**src/rtl/alu_steuerwerk.sv**
```systemverilog
`default_nettype none
// ============================================================================
//  Module      : alu_steuerwerk
//  Description : Sequencer between instruction decode and the ALU. Accepts one
//                operation per valid/ready handshake, latches operands and
//                function code, issues StartSignal then Schreibsignal, waits
//                on multi-cycle units (sqrt/div/mod) with a timeout, and
//                returns the captured result over a second valid/ready
//                handshake. Unsupported codes are answered with an error
//                result and never reach the ALU strobes.
//  Ports       :
//      Clock_i / Reset_i            clock, synchronous active-high reset
//      Anfrage_i / Bereit_o         request handshake
//      AnfrageCode_i, AnfrageDaten1_i, AnfrageDaten2_i   request payload
//      Daten1_o, Daten2_o, FunktionsCode_o               latched to the ALU
//      StartSignal_o, Schreibsignal_o                    one-cycle ALU strobes
//      AluErgebnis_i, MehrzyklusFertig_i                 ALU result / done
//      Ergebnis_o, Fehler_o, ErgebnisGueltig_o, ErgebnisAbnahme_i
//                                                        result handshake
//  Parameter   : ZEITLIMIT (1..255) cycles allowed in WARTEN before timeout
//  Revision    : 1.0 - initial release
// ============================================================================
module alu_steuerwerk #(
    parameter int unsigned ZEITLIMIT = 64
) (
    input  logic        Clock_i,
    input  logic        Reset_i,
    input  logic        Anfrage_i,
    output logic        Bereit_o,
    input  logic [5:0]  AnfrageCode_i,
    input  logic [31:0] AnfrageDaten1_i,
    input  logic [31:0] AnfrageDaten2_i,
    output logic [31:0] Daten1_o,
    output logic [31:0] Daten2_o,
    output logic [5:0]  FunktionsCode_o,
    output logic        StartSignal_o,
    output logic        Schreibsignal_o,
    input  logic [31:0] AluErgebnis_i,
    input  logic        MehrzyklusFertig_i,
    output logic [31:0] Ergebnis_o,
    output logic        ErgebnisGueltig_o,
    input  logic        ErgebnisAbnahme_i,
    output logic        Fehler_o
);

    typedef enum logic [2:0] {
        LEERLAUF  = 3'd0,
        START     = 3'd1,
        SCHREIBEN = 3'd2,
        WARTEN    = 3'd3,
        ERFASSEN  = 3'd4,
        AUSGABE   = 3'd5
    } state_e;

    // Counter value at which WARTEN gives up (compared against the
    // incremented count, so the error result appears ZEITLIMIT cycles
    // after the start strobe).
    localparam logic [8:0] LIMIT_M1 = 9'(ZEITLIMIT - 1);

    state_e      state_q;
    logic [7:0]  cnt_q;
    logic [8:0]  cnt_d;
    logic        bereit_q;
    logic        start_q;
    logic        schreib_q;
    logic        gueltig_q;
    logic        fehler_q;
    logic [31:0] ergebnis_q;
    logic [31:0] daten1_q;
    logic [31:0] daten2_q;
    logic [5:0]  code_q;
    logic        w_req_supported;
    logic        w_is_multi;

    function automatic logic f_supported(input logic [5:0] code);
        logic [4:0] lo;
        lo = code[4:0];
        return !code[5] && ((lo <= 5'd9) ||
                            ((lo >= 5'd16) && (lo <= 5'd21)) ||
                            ((lo >= 5'd24) && (lo <= 5'd28)));
    endfunction

    // The request is decoded from the input bus; the multi-cycle decision is
    // taken in START from the already latched code.
    assign w_req_supported = f_supported(AnfrageCode_i);
    assign w_is_multi      = (code_q == 6'd3) || (code_q == 6'd4) ||
                             (code_q == 6'd5);
    assign cnt_d           = {1'b0, cnt_q} + 9'd1;

    always_ff @(posedge Clock_i) begin
        if (Reset_i) begin
            state_q    <= LEERLAUF;
            cnt_q      <= 8'd0;
            bereit_q   <= 1'b1;
            start_q    <= 1'b0;
            schreib_q  <= 1'b0;
            gueltig_q  <= 1'b0;
            fehler_q   <= 1'b0;
            ergebnis_q <= 32'd0;
            daten1_q   <= 32'd0;
            daten2_q   <= 32'd0;
            code_q     <= 6'd0;
        end else begin
            // Strobes are single-cycle; only the transitions below raise them.
            start_q   <= 1'b0;
            schreib_q <= 1'b0;
            case (state_q)
                LEERLAUF: begin
                    if (Anfrage_i && bereit_q) begin
                        daten1_q <= AnfrageDaten1_i;
                        daten2_q <= AnfrageDaten2_i;
                        code_q   <= AnfrageCode_i;
                        bereit_q <= 1'b0;
                        if (w_req_supported) begin
                            start_q <= 1'b1;
                            state_q <= START;
                        end else begin
                            ergebnis_q <= 32'd0;
                            fehler_q   <= 1'b1;
                            gueltig_q  <= 1'b1;
                            state_q    <= AUSGABE;
                        end
                    end
                end
                START: begin
                    cnt_q <= 8'd0;
                    if (w_is_multi) begin
                        state_q <= WARTEN;
                    end else begin
                        schreib_q <= 1'b1;
                        state_q   <= SCHREIBEN;
                    end
                end
                WARTEN: begin
                    cnt_q <= cnt_d[7:0];
                    // Done has priority over a timeout on the same edge.
                    if (MehrzyklusFertig_i) begin
                        schreib_q <= 1'b1;
                        state_q   <= SCHREIBEN;
                    end else if (cnt_d >= LIMIT_M1) begin
                        ergebnis_q <= 32'd0;
                        fehler_q   <= 1'b1;
                        gueltig_q  <= 1'b1;
                        state_q    <= AUSGABE;
                    end
                end
                SCHREIBEN: begin
                    state_q <= ERFASSEN;
                end
                ERFASSEN: begin
                    ergebnis_q <= AluErgebnis_i;
                    fehler_q   <= 1'b0;
                    gueltig_q  <= 1'b1;
                    state_q    <= AUSGABE;
                end
                AUSGABE: begin
                    if (ErgebnisAbnahme_i) begin
                        gueltig_q <= 1'b0;
                        bereit_q  <= 1'b1;
                        state_q   <= LEERLAUF;
                    end
                end
                default: begin
                    gueltig_q <= 1'b0;
                    bereit_q  <= 1'b1;
                    state_q   <= LEERLAUF;
                end
            endcase
        end
    end

    assign Bereit_o          = bereit_q;
    assign StartSignal_o     = start_q;
    assign Schreibsignal_o   = schreib_q;
    assign ErgebnisGueltig_o = gueltig_q;
    assign Fehler_o          = fehler_q;
    assign Ergebnis_o        = ergebnis_q;
    assign Daten1_o          = daten1_q;
    assign Daten2_o          = daten2_q;
    assign FunktionsCode_o   = code_q;

endmodule
`default_nettype wire

```
**config.mk**
```make
export PLATFORM = ihp-sg13g2
export DESIGN_NAME = alu_steuerwerk
export DESIGN_NICKNAME = d
export VERILOG_FILES = /design/src/rtl/alu_steuerwerk.sv
export SDC_FILE = /design/constraint.sdc
export NUM_CORES = 1
export LEC_CHECK = 0
export ABC_AREA = 1
export BUFFER_PORTS_ARGS = -buffer_cell sg13g2_buf_2
export CAP_MARGIN = 40
export CORE_UTILIZATION = 50
export CTS_CLUSTER_DIAMETER = 30
export DETAILED_ROUTE_END_ITERATION = 6
export GPL_TIMING_DRIVEN = 1
export MAX_ROUTING_LAYER = Metal4
export PLACE_DENSITY = 0.86
export SETUP_SLACK_MARGIN = 0.1
export SLEW_MARGIN = 20
export SYNTH_ARGS = -nofsm -noshare
export SYNTH_HDL_FRONTEND = slang
export SYNTH_SLANG_ARGS = --single-unit
```
**constraint.sdc**
```tcl
create_clock -name Clock_i -period 1.79 [get_ports Clock_i]
set_input_delay 0.0895 -clock Clock_i [delete_from_list [all_inputs] [get_ports Clock_i]]
set_output_delay 0.0895 -clock Clock_i [all_outputs]
set_load 0.1 [all_outputs]
```
==> summary.md, run 1 <==
| Metric | Value |
|---|---|
| Status | `complete, but fails checks` |
| Failing checks | `fanout limit` |
| TritonRoute pass-1 iters | `7` |
| Max-fanout violation count | `1` |
| CP endpoint kind | `flop` |
| Clk Latency, worst-skew pair | `~0.37 ns` |
| Core Box Area | `20100 sq um` |
| GRT overflow | `0` |
| Die X | `around 180 microns` |
| Total Routed Length | `32.0 mm` |
| Cell taking the most area after synthesis | `dfrbpq_1` |
| Clk pin slew, worst setup/hold paths | `0.03 ns` |
| # Taps | `0` |
| Critical path data required time | `~2.0 ns` |
| GPL Wtd Cong | `between 0.6 and 0.7` |
| Min Tclk post-route | `between 1 and 1.5 ns` |
| Synthesis-to-finish area growth | `53.4%` |
| Sequential area share after synthesis | `55.5%` |
| Crit-path slowest cell | `dfrbpq_1` |
| Most frequent cell after synthesis | `dfrbpq_1` |
| Row Count | `37` |
| Synth unique cells | `29` |
| Post-DP HPWL | `between 15 and 20 mm` |
| Layout Skew | `about 0.011 ns` |
| Yosys reg bits | `approximately 120` |
| Vias in the first global route | `approximately 6300` |
| TritonCTS clock tree | `done` |
| Postcts setup bufs | `0` |
| Fmax | `around 670 MHz` |
| Final setup TNS | `0 ns` |
| DR WL/cell | `roughly 28 microns` |
| CP startpoint | `cnt_q[1]` |
| Largest stage delay, worst path | `0.21 ns` |
| CP Class | `flop to flop` |
| Share of cells above drive strength 1 | `between 20 and 30%` |
| First-pass GRT wire length | `roughly 47 mm` |
| R2R Path End | `Ergebnis_o[29]` |
| Fillcell total | `705` |
| Initial antenna violation count | `0` |
| Vias/cell | `roughly 5.6` |
| Tcrit/Tclk final | `83.7%` |
| DR iter-0 viols | `626` |
| Worst slew margin | `87.3%` |
| Clock sinks | `between 100 and 150` |
| Full die area | `~32000 sq um` |
| R2r startpoint | `cnt_q[1]` |
| Final #Nets | `1244` |
| Hold WC Path Type | `input pin to flop` |
| RSZ-0062 raised after global routing | `false` |
| Gr usage total | `between 10% and 20%` |
| Post-synth top cells | `dfrbpq_1 (118), inv_1 (93), nand2_1 (92)` |
| Worst slew pin tran | `0.318 ns` |
| Post-route ant nets | `0` |
| Main flop type after synthesis | `dfrbpq_1` |
| Maxcap violations | `0` |
| Area contributors post-synth | `dfrbpq_1 (56%), a21oi_1 (6.9%), o21ai_1 (6.7%), nand2_1 (6.4%), inv_1 (4.9%)` |
| Ant diodes | `0` |
| Final hold vios | `0` |
| Maximum VDD drop | `approximately 0.018 V` |
| Mapped Area | `10400 sq um` |
| Critical Path End | `Ergebnis_o[29]` |
| Largest net degree at the start of global routing | `17` |
| Cells after DPL | `a little over 1000` |
| IO Port Bufs | `approximately 210` |
| Die Ht | `179 microns` |
| CTS H-tree lvls | `5` |
| Via count | `approximately 6400` |
| CP Cell Sequence | `nand2_2, nor2_2, nand3_1, nand2_2, nor2_2, nand2_2, buf_1, buf_1, nand4_1, nand2_1, nor2_2` |
| Critical Path AT | `roughly 1.8 ns` |
| # setup viols final | `0` |
| PD cells | `876 nW/um^2` |
| WHS Path Cells | `5` |
| Crit path max fanout | `8` |
| Fin cells | `1145` |
| R2R setup slack | `roughly 0.29 ns` |
| Num ports | `~210` |
| Root Driver | `buf_8` |
| Initial core utilization | `51.7%` |
| Yosys top cell area share | `55.5%` |
| Max clock buf depth | `3` |
| Pins Over Slew Limit | `0` |
| R2R cell count | `11` |
| CTS buffer count | `49` |
| DRC | `0` |
| Synthesis Warnings | `1` |
| P_leak | `roughly 420 nW` |
| Mapped Cells | `657` |
| Setup crit start kind | `flop` |
| Avg Inst Size Synth | `roughly 16 sq um` |
how the worst min path moves through the flow:
stage                          end              start  slack, ns
floorplan            StartSignal_o   AnfrageCode_i[5]       0.15
global placement     StartSignal_o   AnfrageCode_i[5]       0.23
detailed placement   StartSignal_o   AnfrageCode_i[5]       0.23
CTS                 Ergebnis_o[23]  AluErgebnis_i[23]      0.002
global route         Ergebnis_o[8]   AluErgebnis_i[8]       0.02
finish              Ergebnis_o[20]  AluErgebnis_i[20]       0.04
layer usage:
layer | wire [microns] | GRT usage (%)
Metal3 | 12700 | 18.0
Metal2 | 16600 | 34.7
Metal4 | 2710 | 2.08
Metal5 | 0 | -
power by group:
group          internal (W)  switching, W
clock network       0.00266       0.00116
registers           0.00459      0.000302
logic               0.00125       0.00402
through the flow:
step                cell area [sq um]  hold WS, ns  worst slack, ns  utilization [%]  power [W]
detailed placement              13100        0.233            0.365             65.3    0.00984
floorplan                       11300        0.148            0.509                -    0.00896
CTS                             15900      0.00169            0.334             79.2     0.0138
finish                          16000       0.0438            0.291             79.3     0.0140
global route                    16000       0.0197            0.183             79.3     0.0145
global placement                13100        0.235            0.433             65.3    0.00975
flip-flops by register name, summed over array words and instances (netlist names):
register,count
Ergebnis_o,32
Fehler_o,1
Bereit_o,1
Daten2_o,32
ErgebnisGueltig_o,1
FunktionsCode_o,6
cnt_q,8
state_q,3
Schreibsignal_o,1
StartSignal_o,1
Daten1_o,32
area by class of cell:
cell class                 count  area, sq um  area share [%]
clock buffer                  49         1500            9.42
multi-input combinational    396         3550            22.3
tie                          118          856            5.36
inverter                      94          513            3.22
sequential                   118         5780            36.2
timing repair buffer         360         3700            23.2
clock inverter                10         54.4           0.341
critical path, delay by kind of cell, from the launching register on:
kind,cells,cell delay (ns)
flip-flops,1,0.21
buffers and inverters,2,0.33
AND/OR/NAND/NOR,9,0.83
cells by family (layout without fill, tap and decap cells):
family | count (synthesis) | in the layout | share of synthesized area, %
AO/OA/AOI/OAI | 162 | 162 | 14.3
XOR/XNOR | 1 | 1 | 0.139
buffers and inverters | 142 | 513 | 10.2
flip-flops | 118 | 118 | 55.5
other | 1 | 118 | 0.0697
AND/OR/NAND/NOR | 233 | 233 | 19.7
layout by cell type, fill, tap and decap left out, types with 4 or more instances in the layout:
master,netlist,layout
nor3_1,7,7
o21ai_1,77,77
dfrbpq_1,118,118
buf_16,1,16
buf_8,8,33
nand3_1,9,9
inv_1,93,103
a22oi_1,4,4
nor2_2,39,39
nor2_1,28,28
nand2b_1,7,7
tiehi,1,118
nand2_2,8,8
buf_1,29,69
dlygate4sd3_1,0,77
buf_2,7,214
nor2b_1,9,9
a21oi_1,79,79
nand2_1,92,92
nand4_1,28,28
what timing repair did:
action                                 in CTS  in global routing
endpoints found under the hold margin      78                  1
hold buffers                               76                  1
resized for setup                           0                  0
Note: power is estimated with default switching activity, not from simulation.
==> run 2: changes to the inputs <==
--- a/config.mk
+++ b/config.mk
@@ -8,12 +8,12 @@
 export ABC_AREA = 1
 export BUFFER_PORTS_ARGS = -buffer_cell sg13g2_buf_2
 export CAP_MARGIN = 40
-export CORE_UTILIZATION = 50
+export CORE_UTILIZATION = 47
 export CTS_CLUSTER_DIAMETER = 30
 export DETAILED_ROUTE_END_ITERATION = 6
 export GPL_TIMING_DRIVEN = 1
 export MAX_ROUTING_LAYER = Metal4
-export PLACE_DENSITY = 0.86
+export PLACE_DENSITY = 0.85
 export SETUP_SLACK_MARGIN = 0.1
 export SLEW_MARGIN = 20
 export SYNTH_ARGS = -nofsm -noshare
==> constraint.sdc (replaced) <==
create_clock -name Clock_i -period 1.3 [get_ports Clock_i]
set_input_delay 0.065 -clock Clock_i [delete_from_list [all_inputs] [get_ports Clock_i]]
set_output_delay 0.065 -clock Clock_i [all_outputs]
set_load 0.1 [all_outputs]
==> run 2 against run 1 <==
The flow finishes with violations (fanout limit, setup timing). Clock power up 41%. Power up 57%. Critical path depth up 5. Worst hold slack worse by 0.021 ns. Global-route usage down 0.67 points. Non-clock buffer count up 66. Via count up 16%. Clock skew up 0.0062 ns. Highest routed layer unchanged.
==> summary.md, run 2 (synthesis results as in run 1) <==
| Metric | Value |
|---|---|
| CP startpoint | `state_q[2]` |
| Status | `complete, but fails checks` |
| DR iter-0 viols | `roughly 920` |
| Cell family with most CP delay | `buffers and inverters` |
| PD cells | `around 1200 nW/um^2` |
| Clock network fraction of design power | `between 20% and 30%` |
| Cells after DPL | `1014` |
| Critical Path AT | `approximately 1.6 ns` |
| Fmax | `around 740 MHz` |
| R2R Path End | `state_q[2]` |
| Min Tclk post-route | `approximately 1.3 ns` |
| Maxcap violations | `0` |
| Clk Latency, worst-skew pair | `0.38 ns` |
| Sequential share of power | `between 30% and 40%` |
| Pins Over Slew Limit | `0` |
| Largest net degree at the start of global routing | `17` |
| Total power draw | `around 0.022 W` |
| DRC | `0` |
| Layout Skew | `about 0.017 ns` |
| R2R setup slack | `-0.05 ns` |
| CP Cell Sequence | `inv_4, buf_8, buf_8, buf_8, buf_1, buf_1, buf_1, buf_1, buf_1, buf_1, buf_1, buf_1, buf_2, nand2_2, nand2_2, nor2b_1` |
| Ant diodes | `0` |
| Via count | `7446` |
| Commonest cells after routing, fill and taps aside | `buf_2 (233), tiehi (118), dfrbpq_1 (110)` |
| R2r startpoint | `state_q[2]` |
| Full die area | `about 34000 sq um` |
| Worst slew pin tran | `~0.25 ns` |
| Crit path buf inv count | `13` |
| Die Ht | `184 microns` |
| Max clock buf depth | `3` |
| Synthesis-to-finish area growth | `71.7%` |
| Total Routed Length | `between 40 and 50 mm` |
| R2R cell count | `16` |
| Share of cells above drive strength 1 | `a little over a third` |
| Setup crit start kind | `flop` |
| Core Box Area | `approximately 21000 sq um` |
| Row Count | `38` |
| IO Port Bufs | `about 210` |
| # setup viols final | `3` |
| Clock sinks | `between 100 and 150` |
| CP Class | `flop to flop` |
| Setup ws final | `-0.0498 ns` |
| CTS H-tree lvls | `5` |
| First-pass GRT wire length | `47.9 mm` |
| CTS buffer count | `49` |
| Most common cell after layout, fill and taps aside | `buf_2` |
| CP Depth | `16` |
| Critical path data required time | `between 1.5 and 2 ns` |
| Initial antenna violation count | `0` |
| Vias/cell | `a little over 6` |
| Maximum VDD drop | `around 0.022 V` |
| Worst slew margin | `about nine tenths` |
| Root Driver | `buf_8` |
| Failing checks | `fanout limit, setup timing` |
| Die X | `184 microns` |
| Num ports | `214` |
| P_leak | `between 400 and 500 nW` |
| Post-DP HPWL | `about 19 mm` |
| Fin cells | `around 1200` |
| Clk pin slew, worst setup/hold paths | `roughly 0.02 ns` |
| Hold path startpoint | `AluErgebnis_i[26]` |
| GPL Wtd Cong | `0.683` |
| Final #Nets | `roughly 1300` |
| GRT overflow | `0` |
| TritonRoute pass-1 iters | `7` |
| Final hold vios | `0` |
| DR WL/cell | `between 30 and 40 microns` |
| Switching portion of total power | `between 30% and 40%` |
| Crit-path slowest cell | `dfrbpq_2` |
| Critical Path End | `state_q[2]` |
| Hold WC Path Type | `input pin to flop` |
| CP dominant cell by count | `buf_1` |
| Post-route ant nets | `0` |
| TritonCTS clock tree | `done` |
| P_sw | `0.00854 W` |
| Crit path max fanout | `4` |
| Final core utilization | `between 80% and 90%` |
| Initial core utilization | `roughly half` |
| # Taps | `0` |
| Gr usage total | `about 18%` |
| Max-fanout violation count | `1` |
| Tcrit/Tclk final | `104%` |
| CP endpoint kind | `flop` |
| Pint | `0.0135 W` |
| RSZ-0062 raised after global routing | `true` |
| Largest stage delay, worst path | `roughly 0.22 ns` |
| Vias in the first global route | `6386` |
| Combinational Power Share | `44.7%` |
==> run 2: changes by cell type in the layout (fill, tap and decap cells not counted), sizes merged <==
cell         delta
buf            +65
dlygate4sd3     +2
==> run 2: metal layers <==
| metal | vias to the layer above | track usage, % | routed length, microns |
|---|---|---|---|
| Metal3 | 684 | 17.5 | 15700 |
| Metal5 | - | - | 0 |
| Metal2 | 3559 | 33.0 | 20600 |
| Metal4 | 0 | 2.20 | 5630 |
| Metal1 | 3203 | - | - |
==> run 2: worst register-to-register path, delay by kind of cell (launching register included) <==
family	cells	stage delay (ns)
buffers and inverters	13	0.87
DFF	1	0.22
and+or+nand+nor	3	0.14
==> run 2: layout make-up <==
cell class                 instances  area, sq um
sequential                       118         5800
fill                             580         3430
clock inverter                    10         54.4
clock buffer                      50         1510
multi-input combinational        396         3700
inverter                          94          519
tie                              118          856
timing repair buffer             426         5440
==> run 2: power groups by stage <==
stage,clock network [W],registers (W),logic [W]
after floorplan,0,0.00982,0.00253
after global placement,0,0.00667,0.00682
after detailed placement,0,0.00671,0.00692
after CTS,0.00519,0.00669,0.00741
after global routing,0.00552,0.00687,0.0102
final,0.00537,0.00682,0.00983
==> run 2: worst min path at each step <==
stage	end	slack, ns	depth (start not counted)
after global routing	Ergebnis_o[26]	0.02	5
after detailed placement	StartSignal_o	0.21	2
after floorplan	StartSignal_o	0.12	1
after CTS	Ergebnis_o[27]	0.001	5
after global placement	StartSignal_o	0.22	2
final	Ergebnis_o[26]	0.02	5
==> run 2: timing repair <==
action                     in CTS  in global routing
pin swaps                       6                 70
setup buffers                  19                 40
gates resized for setup        25                161
cloned                          0                  0
hold buffers                   79                  0
setup endpoints to repair      43                 94
hold endpoints to repair       83                  0
==> run 2: through the flow <==
step / hold slack, ns / cell area, sq um / setup TNS (ns) / setup WS (ns)
floorplan: 0.123 / 11300 / 0 / 0.166
detailed placement: 0.213 / 13200 / -0.822 / -0.0708
finish: 0.0227 / 17900 / -0.0589 / -0.0498
global placement: 0.217 / 13200 / 0 / 0.00414
global route: 0.0180 / 17900 / -0.948 / -0.112
CTS: 0.00115 / 16300 / 0 / 0.0878
==> run 3: changes to the inputs <==
--- a/config.mk
+++ b/config.mk
@@ -11,7 +11,7 @@
 export CORE_UTILIZATION = 47
 export CTS_CLUSTER_DIAMETER = 30
 export DETAILED_ROUTE_END_ITERATION = 6
-export GPL_TIMING_DRIVEN = 1
+export GPL_TIMING_DRIVEN = 0
 export MAX_ROUTING_LAYER = Metal4
 export PLACE_DENSITY = 0.85
 export SETUP_SLACK_MARGIN = 0.1
==> run 3 against run 2 <==
The flow still finishes with violations (fanout limit, setup timing). Critical endpoint is now Ergebnis_o[16]. Die area unchanged. Setup slack worse by 0.0015 ns. Sequential share of layout area barely moved. Count of clock-buffer cells in the layout did not move. Clock power shrank 1%. Largest power group unchanged. Non-clock buffer count is 10 higher. Cell area hardly changed. Critical path type unchanged. Critical path depth decreased by 2.
==> summary.md, run 3 (synthesis results as in run 1) <==
| Metric | Value |
|---|---|
| Total Routed Length | `just over 40 mm` |
| Die Ht | `approximately 180 microns` |
| Pins Over Slew Limit | `0` |
| Final hold vios | `0` |
| Core Box Area | `21300 sq um` |
| P_leak | `about 430 nW` |
| Final setup TNS | `-0.417 ns` |
| TritonRoute pass-1 iters | `5` |
| Share of cells above drive strength 1 | `about a third` |
| Metal3 wire length | `approximately 16 mm` |
| Ant diodes | `0` |
| Largest stage delay, worst path | `about 0.20 ns` |
| Commonest cells after routing, fill and taps aside | `buf_2 (227), tiehi (118), dfrbpq_1 (110)` |
| CP Depth | `14` |
| Initial core utilization | `between 40 and 50%` |
| Critical path data required time | `1.55 ns` |
| Layout Skew | `0.0120 ns` |
| Post-DP HPWL | `20.7 mm` |
| R2R cell count | `14` |
| Final #Nets | `between 1000 and 1500` |
| DRC | `0` |
| CP startpoint | `cnt_q[1]` |
| Fin cells | `roughly 1200` |
| Max clock buf depth | `3` |
| R2R setup slack | `-0.05 ns` |
| Crit-path slowest cell | `dfrbpq_2` |
| Routed wl Metal4 | `5.41 mm` |
| Most common cell after layout, fill and taps aside | `buf_2` |
| Min Tclk post-route | `1.35 ns` |
| # Taps | `0` |
| # setup viols final | `25` |
| IO Port Bufs | `between 200 and 250` |
| PD cells | `1220 nW/um^2` |
| CP Class | `flop to flop` |
| Failing checks | `fanout limit, setup timing` |
| Worst slew margin | `90.0%` |
| GPL Wtd Cong | `between 0.6 and 0.7` |
| Maxcap violations | `0` |
| Synthesis-to-finish area growth | `71.6%` |
| Critical Path AT | `approximately 1.6 ns` |
| Clk pin slew, worst setup/hold paths | `roughly 0.030 ns` |
| Die X | `roughly 180 microns` |
| DR WL/cell | `around 34 microns` |
| Post-route ant nets | `0` |
| Vias/cell | `between 6 and 7` |
| Max-fanout violation count | `1` |
| CP Cell Sequence | `nand2_2, buf_1, nor2_2, nand3_1, nand2_2, nor2_2, nand2_2, buf_8, buf_16, buf_16, buf_16, nand4_1, nand2_1, nor2_2` |
| Fmax | `740 MHz` |
| Crit path max fanout | `8` |
| R2r startpoint | `cnt_q[1]` |
| Clock sinks | `approximately 120` |
| Hold WS | `0.00695 ns` |
| Cell family with most CP delay | `simple AND/OR/NAND/NOR gates` |
| TritonCTS clock tree | `done` |
| Row Count | `38` |
| Via count | `7627` |
| Gr usage total | `about a fifth` |
| Placed Area | `13500 sq um` |
| Root Driver | `buf_8` |
| Status | `complete, but fails checks` |
| Full die area | `around 34000 sq um` |
| Worst slew pin tran | `around 0.25 ns` |
| Largest net degree at the start of global routing | `17` |
| Cells after DPL | `between 1000 and 1500` |
| Tcrit/Tclk final | `104%` |
| Setup ws final | `-0.0513 ns` |
| Vias in the first global route | `6847` |
| DR iter-0 viols | `911` |
| Initial antenna violation count | `0` |
| Routed length on Metal2 | `20.5 mm` |
| Fillcell total | `625` |
| Post-route cell area | `17900 sq um` |
| CTS H-tree lvls | `5` |
| First-pass GRT wire length | `between 50 and 60 mm` |
| Hold WC Path Type | `input pin to flop` |
| Clk Latency, worst-skew pair | `0.37 ns` |
| CTS buffer count | `49` |
| Critical Path End | `Ergebnis_o[16]` |
| Maximum VDD drop | `between 0.02 and 0.03 V` |
| Num ports | `between 200 and 250` |
| Crit path buf inv count | `5` |
| Setup crit start kind | `flop` |
| CP endpoint kind | `flop` |
| R2R Path End | `Ergebnis_o[16]` |
| RSZ-0062 raised after global routing | `true` |
| GRT overflow | `0` |
-- run 3: cell types whose count changed in the layout (fill, tap and decap cells not counted), moves of 7 or more --
cell | before | now
buf_1 | 61 | 74
nor2_1 | 12 | 25
nor2_2 | 55 | 42
a21oi_1 | 66 | 57
a21oi_2 | 14 | 23
buf_4 | 10 | 18
nand2_1 | 88 | 81
nand2_2 | 12 | 19
-- run 3: timing repair --
action | 4_1_cts | 5_1_grt
pin swaps | 13 | 21
setup buffers | 37 | 12
gates resized for setup | 75 | 93
endpoints found under the setup margin | 104 | 91
endpoints found under the hold margin | 81 | 3
cloned | 0 | 0
hold buffers | 79 | 3
-- run 3: area by class of cell --
type / count / area (sq um) / area share (%)
Tie cell: 118 / 856 / 4.80
Buffer: 48 / 773 / 4.33
Multi-Input combinational cell: 396 / 3730 / 20.9
Clock buffer: 50 / 1510 / 8.46
Timing Repair Buffer: 388 / 4610 / 25.8
Inverter: 94 / 523 / 2.93
Sequential cell: 118 / 5800 / 32.5
Clock inverter: 10 / 54.4 / 0.305
-- run 3: per-stage QoR --
step	worst slack, ns	total power (W)	util (%)
after global placement	0.0138	0.0137	61.9
after CTS	0.0764	0.0202	80.4
final	-0.0513	0.0218	83.8
after detailed placement	-0.338	0.0141	63.4
after floorplan	0.166	0.0123	-
after global routing	-0.131	0.0223	83.8
-- run 3: how the worst min path moves through the flow --
| stage | from | to | slack (ns) | cells after the start |
|---|---|---|---|---|
| after floorplan | AnfrageCode_i[5] | StartSignal_o | 0.12 | 1 |
| after global placement | AnfrageCode_i[5] | StartSignal_o | 0.23 | 2 |
| after detailed placement | AnfrageCode_i[5] | StartSignal_o | 0.23 | 2 |
| after CTS | AluErgebnis_i[9] | Ergebnis_o[9] | 0.0009 | 5 |
| after global routing | AluErgebnis_i[12] | Ergebnis_o[12] | -0.001 | 5 |
| final | AluErgebnis_i[12] | Ergebnis_o[12] | 0.007 | 5 |
-- run 3: where the power goes --
part | switching, W | internal (W)
clock | 0.00164 | 0.00368
combinational | 0.00636 | 0.00327
sequential | 0.000487 | 0.00633
-- run 3: worst register-to-register path: stages, from the launching register on --
cell,delay [ns]
dfrbpq_2,0.20
nand2_2,0.06
buf_1,0.08
nor2_2,0.07
nand3_1,0.13
nand2_2,0.06
nor2_2,0.05
nand2_2,0.07
buf_8,0.10
buf_16,0.07
buf_16,0.06
buf_16,0.07
nand4_1,0.10
nand2_1,0.08
nor2_2,0.04
-- run 3: layer usage --
metal | vias up | share of wire, % | global-route usage [%]
Metal1 | 3223 | - | -
Metal2 | 3664 | 49 | 38.9
Metal3 | 740 | 38 | 18.9
Metal4 | 0 | 13 | 2.23
Metal5 | - | 0 | -
